**src/rtl/fifo_defs.sv**
```systemverilog
// Shared FIFO defaults and the arbiter priority encoding. The controller and any
// dual-port RAM wrappers take their default geometry from here.
package fifo_defs;

  localparam int DEF_DATA_WIDTH = 8;
  localparam int DEF_ADDR_WIDTH = 3;

  // Which producer wins when both request in the same cycle
  typedef enum logic {
    PRIO_REQ0 = 1'b0,
    PRIO_REQ1 = 1'b1
  } prio_e;

endpackage

```
**src/rtl/rr_arbiter2.sv**
```systemverilog
// Two-way round-robin arbiter. Grants are combinational so the write lands on
// the same posedge; the priority flop remembers who should win the next tie.
module rr_arbiter2
  import fifo_defs::*;
(
  input  logic clk,
  input  logic rst,
  input  logic req0,
  input  logic req1,
  input  logic enable,
  output logic gnt0,
  output logic gnt1
);

  prio_e prio_q, prio_d;

  // Grant decode: a lone requester always wins, a tie goes to the favoured side
  always_comb begin
    gnt0 = 1'b0;
    gnt1 = 1'b0;
    if (enable) begin
      if (req0 && req1) begin
        if (prio_q == PRIO_REQ0) gnt0 = 1'b1;
        else                     gnt1 = 1'b1;
      end else begin
        gnt0 = req0;
        gnt1 = req1;
      end
    end
  end

  // After any grant the other requester becomes favoured; no grant keeps priority
  always_comb begin
    prio_d = prio_q;
    if (gnt0)      prio_d = PRIO_REQ1;
    else if (gnt1) prio_d = PRIO_REQ0;
  end

  // Priority register, requester 0 favoured out of reset
  always_ff @(posedge clk) begin
    if (rst) prio_q <= PRIO_REQ0;
    else     prio_q <= prio_d;
  end

endmodule

```
**src/rtl/ram_fifo_ctrl.sv**
```systemverilog
// FIFO controller for an external dual-port RAM with two arbitrated producers
// and one consumer. Pointers carry an extra wrap bit so full and empty are
// distinguishable without a separate counter.
module ram_fifo_ctrl
  import fifo_defs::*;
#(
  parameter int DATA_WIDTH = DEF_DATA_WIDTH,
  parameter int ADDR_WIDTH = DEF_ADDR_WIDTH
) (
  input  logic                  clk,
  input  logic                  rst,
  input  logic                  req0,
  input  logic                  req1,
  input  logic [DATA_WIDTH-1:0] wdata0,
  input  logic [DATA_WIDTH-1:0] wdata1,
  output logic                  gnt0,
  output logic                  gnt1,
  input  logic                  rd_en,
  output logic [DATA_WIDTH-1:0] dout,
  output logic                  dout_valid,
  output logic                  full,
  output logic                  empty,
  output logic [ADDR_WIDTH:0]   count,
  output logic                  rd_err,
  output logic                  ram_write,
  output logic [ADDR_WIDTH-1:0] ram_waddr,
  output logic [DATA_WIDTH-1:0] ram_wdata,
  output logic                  ram_read,
  output logic [ADDR_WIDTH-1:0] ram_raddr,
  input  logic [DATA_WIDTH-1:0] ram_rdata
);

  localparam int PW = ADDR_WIDTH + 1;

  logic [PW-1:0]         wptr_q, wptr_d;
  logic [PW-1:0]         rptr_q, rptr_d;
  logic [PW-1:0]         count_q;
  logic                  full_q, empty_q;
  logic [DATA_WIDTH-1:0] dout_q;
  logic                  dout_valid_q, rd_err_q;
  logic                  wr_en, wr_acc, rd_acc;

  // Writes are blocked while full even if a read retires in the same cycle
  assign wr_en = !rst && !full_q;

  rr_arbiter2 u_arb (
    .clk    (clk),
    .rst    (rst),
    .req0   (req0),
    .req1   (req1),
    .enable (wr_en),
    .gnt0   (gnt0),
    .gnt1   (gnt1)
  );

  // RAM-side strobes and next pointers; a read is only accepted when data exists
  always_comb begin
    wr_acc    = gnt0 | gnt1;
    rd_acc    = rd_en && !empty_q && !rst;
    ram_write = wr_acc;
    ram_waddr = wptr_q[ADDR_WIDTH-1:0];
    ram_wdata = '0;
    if (gnt0)      ram_wdata = wdata0;
    else if (gnt1) ram_wdata = wdata1;
    ram_read  = rd_acc;
    ram_raddr = rptr_q[ADDR_WIDTH-1:0];
    wptr_d    = wptr_q + PW'(wr_acc);
    rptr_d    = rptr_q + PW'(rd_acc);
  end

  // Pointer, status and read-data registers; status is derived from next pointers
  always_ff @(posedge clk) begin
    if (rst) begin
      wptr_q       <= '0;
      rptr_q       <= '0;
      count_q      <= '0;
      full_q       <= 1'b0;
      empty_q      <= 1'b1;
      dout_q       <= '0;
      dout_valid_q <= 1'b0;
      rd_err_q     <= 1'b0;
    end else begin
      wptr_q       <= wptr_d;
      rptr_q       <= rptr_d;
      count_q      <= wptr_d - rptr_d;
      empty_q      <= (wptr_d == rptr_d);
      full_q       <= (wptr_d[ADDR_WIDTH] != rptr_d[ADDR_WIDTH]) &&
                      (wptr_d[ADDR_WIDTH-1:0] == rptr_d[ADDR_WIDTH-1:0]);
      if (rd_acc) dout_q <= ram_rdata;
      dout_valid_q <= rd_acc;
      rd_err_q     <= rd_en && empty_q;
    end
  end

  assign dout       = dout_q;
  assign dout_valid = dout_valid_q;
  assign full       = full_q;
  assign empty      = empty_q;
  assign count      = count_q;
  assign rd_err     = rd_err_q;

endmodule
```
**config.mk**
```make
export PLATFORM = ihp-sg13g2
export DESIGN_NAME = ram_fifo_ctrl
export DESIGN_NICKNAME = d
export VERILOG_FILES = /design/src/rtl/fifo_defs.sv /design/src/rtl/rr_arbiter2.sv /design/src/rtl/ram_fifo_ctrl.sv
export SDC_FILE = /design/constraint.sdc
export NUM_CORES = 1
export LEC_CHECK = 0
export ABC_AREA = 1
export BUFFER_PORTS_ARGS = -buffer_cell sg13g2_buf_2
export CAP_MARGIN = 20
export CORE_MARGIN = 18
export CORE_UTILIZATION = 40
export CTS_CLUSTER_DIAMETER = 80
export DETAILED_ROUTE_END_ITERATION = 10
export HOLD_SLACK_MARGIN = 0.05
export PLACE_DENSITY = 0.66
export RECOVER_POWER = 50
export SYNTH_ARGS = -nofsm -noshare
export SYNTH_HDL_FRONTEND = slang
export SYNTH_HIERARCHICAL = 1
export SYNTH_SLANG_ARGS = --single-unit
```
**constraint.sdc**
```tcl
create_clock -name clk -period 2.5 [get_ports clk]
set_input_delay 0.25 -clock clk [delete_from_list [all_inputs] [get_ports clk]]
set_output_delay 0.25 -clock clk [all_outputs]
set_load 0.02 [all_outputs]
```
==> reports/metrics.csv, run 1 <==
stage,metric,value,unit
final_layout,Seq. cell area,1225,sq um
yosys,Yosys reg bits,25,
detailed_routing,final WL,5.129,mm
detailed_routing,WL/cell,19.00,um
clock_tree,root buffer cell,buf_4,
grt,GRT Total Usage,5.498,%
detailed_routing,Via-to-Cell Ratio,4.689,
final_layout,final cell count without fillers,270,
die,io pins,63,
yosys,Synth Instances,180,
die,row count,20,
detailed_routing,DRT iter0 DRCs,100,
power,Max VDD drop,3.354,mV
timing,RSZ-0062 raised after global routing,false,
placement,IO Port Bufs,62,
placement,pre-CTS setup slack,0.7899,ns
grt,vias in the first global route,1328,
timing,Final Setup Violations,0,
die,Die Y,115.2,um
placement,Final HPWL DP,4.361,mm
timing,Pins Over Slew Limit,0,
clock_tree,Sink Count,25,
detailed_routing,vias post-DR,1266,
yosys,synth unique cells,23,
die,Die Footprint,13270,sq um
detailed_routing,Final ANT Viol Nets,0,
status,outcome,"complete, no violations",
clock_tree,clk slew on worst S/H paths,0.05,ns
grt,GRT overflow,0,
timing,worst hold slack,0.2165,ns
timing,setup TNS,0,ns
final_layout,Ant. Diodes,0,
final_layout,P&R area growth vs syn,28.63,%
placement,post-placement cell area,3193,sq um
run,max_cap viols,0,
timing,final clock skew,0.003218,ns
detailed_routing,top routing layer in use,Metal4,
timing,Worst slew margin,87.13,%
clock_tree,post-CTS sizing,0,
final_layout,Filler Cell Count,370,
grt,initial antenna violation count,0,
clock_tree,hold-fix buffer count after cts,0,
clock_tree,worst-skew pair later-pin latency,0.19,ns
clock_tree,Clock Path Buffers,2,
placement,Placed Instances,262,
detailed_routing,Metal3 WL,2.424,mm
final_layout,design area,3228,sq um
detailed_routing,Metal2 WL,2.680,mm
yosys,Area contributors post-synth,"dfrbpq_1 (49%), nand2_1 (7.5%), inv_1 (6.5%)",
clock_tree,CTS tree,done,
die,core area,5951,sq um
timing,Tcrit/Tclk final,62.82,%
timing,actual slew at the worst max-slew pin,0.3227,ns
power,Tot Pwr,0.8791,mW
clock_tree,CTS Buf Count,5,
yosys,sequential fraction of the synthesis area,48.81,%
timing,worst setup margin,0.9294,ns
final_layout,area of the multi-input gates,970.7,sq um
clock_tree,H-tree depth,2,
hold_path,type of the worst min-delay path,in -> reg,
timing,minimum clock period,1.571,ns
yosys,Synth warnings,4,
setup_path,CP Launch Point,full$_SDFF_PP0_,
placement,gp weighted congestion,0.5747,
final_layout,Util after Layout,54.24,%
yosys,biggest area consumer among synthesized cells,dfrbpq_1,
clock_tree,"Setup Fix Bufs, Post-CTS",0,
hold_path,Hold Startpoint,rst,
setup_path,"Data required, critical path",2.56,ns
die,Die W,115.2,um
detailed_routing,DRC viols,0,
setup_path,WS Path Type,reg -> reg,
setup_path,CP Launch Type,register,
setup_path,worst r2r src,full$_SDFF_PP0_,
setup_path,"Max FO, Critical Path",4,
die,Initial Utilization,42.16,%
setup_path,CP Data Arrival Time,1.63,ns
yosys,synthesized area,2509,sq um
grt,first-pass GRT wire length,8.128,mm
setup_path,crit end category,register,
power,pwr/cell area,272.4,nW/um^2
die,Tapcells,0,
power,Static Leak,179.4,nW
grt,largest net degree at the start of global routing,9,
yosys,Synth top area share,48.81,%
final_layout,nets,298,
final_layout,proportion of layout cells with a drive suffix above 1,21.48,%
yosys,Avg Inst Size Synth,13.94,sq um
timing,max-fanout violation count,0,
timing,endpoints failing hold,0,
detailed_routing,Pre-antenna DRT Iters,4,
detailed_routing,WL Metal4,24,um
timing,fmax,0.6367,GHz
sequential cells by signal (all words and copies together) (netlist names):
name          cells
dout              8
u_arb/prio_q      1
empty             1
rd_err            1
count             4
rptr_q            4
wptr_q            4
dout_valid        1
full              1
area by class of cell:
class                      count  area share [%]
sequential                    25           37.94
multi-input combinational    110           30.07
timing repair buffer          68           17.54
inverter                      34           6.071
tie                           25           5.621
clock buffer                   5           2.248
clock inverter                 3          0.5059
per-layer routing:
| layer | global-route usage [%] | vias to the layer above |
|---|---|---|
| Metal2 | 13.02 | 530 |
| Metal4 | 0 | 0 |
| Metal5 | 0 | - |
| Metal3 | 9.405 | 6 |
| Metal1 | - | 730 |
cell usage in the layout, fill, tap and decap left out, types with 2 or more instances in the layout:
cell type and count:
a21oi_1 8, buf_1 28, buf_2 40, buf_4 5, dfrbpq_1 25, inv_1 33
inv_2 3, nand2_1 28, nand2_2 3, nand2b_1 3, nand3_1 16, nand4_1 2
nor2_1 14, nor2_2 4, nor2b_1 2, nor3_1 7, o21ai_1 17, tiehi 25
xnor2_1 3
final timing paths:
check                               end  slack, ns  depth (start not counted)
setup reg to reg        full$_SDFF_PP0_       0.93                         12
hold / removal    dout_valid$_SDFF_PP0_       0.22                          2
setup / recovery        full$_SDFF_PP0_       0.93                         12
hold reg to reg    dout[1]$_SDFFE_PP0P_       0.29                          2
kinds of logic (layout without fill, tap and decap cells):
group           count (synthesis)  after routing  share of synthesized area (%)
other cells                     2             25                         0.5785
flops                          25             25                          48.81
xor+xnor                        4              4                          2.314
compound gates                 25             25                          9.038
simple gates                   81             81                          27.91
buf+inv                        43            110                          11.35
synth_stat cells, drive strengths merged:
cell    instances
a21oi           8
nand3          16
inv            34
nand2          31
nor3            8
nor2b           3
xnor2           3
xor2            1
buf             9
nor2           18
nand4           2
nand2b          3
dfrbpq         25
tiehi           2
o21ai          17
where the power goes:
part	internal [mW]	switching [mW]
registers	0.574	0.00874
logic	0.0475	0.0825
clock network	0.0776	0.0887
worst max-delay path, cell delays in order, from the launching register on:
cell and delay (ns):
dfrbpq_1 0.20, nor2_1 0.12, nand2_1 0.10, a21oi_1 0.15
nor2_2 0.11, nor3_1 0.10, nand2_1 0.09, xor2_1 0.16
inv_1 0.06, nand2_1 0.05, nand2_1 0.07, nor2_2 0.08
nor2b_1 0.14
Power figures use the tool's default switching activity.
==> run 2, diff against run 1 <==
--- a/config.mk
+++ b/config.mk
@@ -13,7 +13,7 @@
 export CTS_CLUSTER_DIAMETER = 80
 export DETAILED_ROUTE_END_ITERATION = 10
 export HOLD_SLACK_MARGIN = 0.05
-export PLACE_DENSITY = 0.66
+export PLACE_DENSITY = 0.68
 export RECOVER_POWER = 50
 export SYNTH_ARGS = -nofsm -noshare
 export SYNTH_HDL_FRONTEND = slang
==> constraint.sdc (replaced) <==
create_clock -name clk -period 1.3 [get_ports clk]
set_input_delay 0.13 -clock clk [delete_from_list [all_inputs] [get_ports clk]]
set_output_delay 0.13 -clock clk [all_outputs]
set_load 0.02 [all_outputs]
==> run 2 against run 1 <==
The run now ends with setup timing unresolved. Clock-buffer cell count is the same. Critical path depth is the same. Via count grew 4.4%. Flip-flop and latch count is the same. Sequential power grew 92%. Clock power grew 89%. Sequential share of layout area shrank 2.4 points. Clock skew grew 0.0024 ns. Core utilization grew 3.7 points. Non-clock buffer count grew 19. Register-to-register slack lost 1.0 ns. Critical endpoint is now count[1]$_SDFF_PP0_. Largest power group unchanged.
==> reports/metrics.csv, run 2 (synthesis results as in run 1) <==
stage,metric,value,unit,change
status,outcome,"finished, violations left",,
status,violations in the final reports,setup timing,,
power,Net Sw Frac,20.64,%,+0.16 points
detailed_routing,final WL,5.304,mm,+3.4%
die,Die Footprint,13270,sq um,unchanged
clock_tree,clk slew on worst S/H paths,0.05,ns,about the same
setup_path,WS Path Type,reg -> reg,,
final_layout,nets,317,,+6.4%
setup_path,CP Data Arrival Time,1.45,ns,-0.18 ns
final_layout,max reg flops,8,,unchanged
detailed_routing,vias post-DR,1322,,+4.4%
timing,worst setup margin,-0.07473,ns,-1.004 ns
grt,initial antenna violation count,0,,unchanged
power,Max VDD drop,5.525,mV,+65%
setup_path,crit end category,register,,
placement,gp weighted congestion,0.5777,,+0.52%
detailed_routing,Metal2 WL,2.686,mm,+0.22%
placement,Final HPWL DP,4.396,mm,+0.80%
setup_path,Worst Reg-to-Reg Cells,12,,unchanged
die,Initial Utilization,42.16,%,unchanged
final_layout,Ant. Diodes,0,,unchanged
clock_tree,worst-skew pair later-pin latency,0.19,ns,about the same
placement,IO Port Bufs,62,,unchanged
grt,vias in the first global route,1358,,+2.3%
setup_path,Worst Path Buf+Inv,3,,+2
setup_path,critical path cell sequence,nor2_2 -> nand2_2 -> a21oi_2 -> nor2_2 -> nor2_2 -> xnor2_1 -> buf_1 -> nand3_1 -> buf_1 -> buf_1 -> a21oi_1 -> nor3_1,,
grt,GRT overflow,0,,unchanged
timing,Tcrit/Tclk final,105.7,%,+43 points
grt,first-pass GRT wire length,8.215,mm,+1.1%
clock_tree,CTS Buf Count,5,,unchanged
power,Psw,0.3536,mW,+96%
timing,Pins Over Slew Limit,0,,unchanged
detailed_routing,WL Metal4,33,um,+38%
timing,actual slew at the worst max-slew pin,0.1991,ns,-0.1237 ns
die,Die Y,115.2,um,unchanged
hold_path,hold path cells,3,,+1
final_layout,Util after Layout,57.99,%,+3.7 points
clock_tree,Clock Path Buffers,2,,unchanged
power,pwr/cell area,496.5,nW/um^2,+82%
grt,largest net degree at the start of global routing,9,,unchanged
setup_path,cell family with most CP delay,simple AND/OR/NAND/NOR gates,,
detailed_routing,WL/cell,18.35,um,-3.4%
die,io pins,63,,unchanged
power,sequential power share,65.5,%,-0.8 points
timing,endpoints failing hold,0,,unchanged
hold_path,type of the worst min-delay path,in -> reg,,
final_layout,P&R area growth vs syn,37.53,%,
detailed_routing,Pre-antenna DRT Iters,4,,unchanged
clock_tree,hold-fix buffer count after cts,0,,unchanged
clock_tree,H-tree depth,2,,unchanged
setup_path,"Max FO, Critical Path",4,,unchanged
power,Logic pwr share,16.2,%,+1.4 points
setup_path,Worst path slowest cell,dfrbpq_2,,
timing,final clock skew,0.005668,ns,+0.002450 ns
power,Static Leak,169.3,nW,-5.6%
clock_tree,CTS tree,done,,
final_layout,proportion of layout cells with a drive suffix above 1,28.37,%,+6.9 points
power,Cell Int Power,1.360,mW,+95%
final_layout,Filler Cell Count,356,,-3.8%
timing,max-fanout violation count,0,,unchanged
die,Die W,115.2,um,unchanged
clock_tree,root buffer cell,buf_4,,
detailed_routing,Metal3 WL,2.584,mm,+6.6%
timing,minimum clock period,1.375,ns,-0.1958 ns
grt,GRT Total Usage,5.475,%,-0.023 points
power,clock group share of total power,18.3,%,-0.6 points
timing,Final Setup Violations,5,,+5
timing,RSZ-0062 raised after global routing,true,,
detailed_routing,DRT iter0 DRCs,58,,-42%
final_layout,"commonest non-fill, non-tap cell in the layout",buf_2,,
setup_path,"Largest stage delay, worst path",0.19,ns,about the same
timing,worst hold slack,0.1088,ns,-0.1078 ns
detailed_routing,Via-to-Cell Ratio,4.574,,-2.4%
detailed_routing,Final ANT Viol Nets,0,,unchanged
run,max_cap viols,0,,unchanged
setup_path,CP Launch Type,register,,
final_layout,most frequent cells in the layout,"buf_2 (48), buf_1 (38), inv_1 (32)",,
die,core area,5951,sq um,unchanged
timing,setup TNS,-0.1874,ns,-0.1874 ns
setup_path,"Data required, critical path",1.37,ns,-1.19 ns
placement,pre-CTS setup slack,-0.07973,ns,-0.8696 ns
setup_path,Crit path depth,12,,unchanged
clock_tree,Sink Count,25,,unchanged
die,Tapcells,0,,unchanged
detailed_routing,DRC viols,0,,unchanged
timing,fmax,0.7274,GHz,+14%
timing,Worst slew margin,92.06,%,+4.9 points
die,row count,20,,unchanged
## run 2: metal layers
metal / vias to the layer above / global-route usage [%] / part of all wire [%]
Metal2: 546 / 12.60 / 51
Metal3: 4 / 9.641 / 49
Metal1: 772 / - / -
Metal5: - / 0 / 0
Metal4: 0 / 0 / 0.62
## run 2: power groups by stage
stage	logic [mW]	registers [mW]	clock network, mW
floorplan	0.149	1.16	0
CTS	0.280	1.12	0.323
detailed placement	0.277	1.14	0
global route	0.309	1.12	0.351
finish	0.278	1.12	0.314
global placement	0.273	1.14	0
## run 2: area by class of cell
| class | count | area [sq um] | share of cell area, % |
|---|---|---|---|
| multi-input cells | 110 | 1031 | 29.86 |
| repair buffers | 87 | 725.8 | 21.03 |
| inverters | 34 | 197.8 | 5.731 |
| clock inverters | 3 | 16.33 | 0.4732 |
| flip-flops and latches | 25 | 1227 | 35.54 |
| tie cells | 25 | 181.4 | 5.258 |
| clock buffers | 5 | 72.58 | 2.103 |
## run 2: timing repair
action / CTS / global route
resized for setup: 2 / 5
pin swaps: 1 / 5
setup buffers: 1 / 4
setup endpoints to repair: 10 / 13
## run 2: through the flow
stage / instances / power [mW] / cell area (sq um)
3_5_place_dp: 276 / 1.414 / 3322
2_1_floorplan: 203 / 1.306 / 2771
4_1_cts: 285 / 1.726 / 3436
6_report: 289 / 1.713 / 3451
5_1_grt: 289 / 1.785 / 3451
3_3_place_gp: 276 / 1.409 / 3322
## run 2: worst register-to-register path: stages, from the launching register on
cell,delay (ns)
dfrbpq_2,0.19
nor2_2,0.09
nand2_2,0.07
a21oi_2,0.08
nor2_2,0.08
nor2_2,0.07
xnor2_1,0.15
buf_1,0.12
nand3_1,0.13
buf_1,0.10
buf_1,0.07
a21oi_1,0.07
nor3_1,0.05
## run 2: worst paths after layout
path | startpoint | endpoint | slack, ns
max | full$_SDFF_PP0_ | count[1]$_SDFF_PP0_ | -0.07
min | ram_rdata[6] | dout[6]$_SDFFE_PP0P_ | 0.11
max reg2reg | full$_SDFF_PP0_ | count[1]$_SDFF_PP0_ | -0.07
min reg2reg | dout[6]$_SDFFE_PP0P_ | dout[6]$_SDFFE_PP0P_ | 0.30
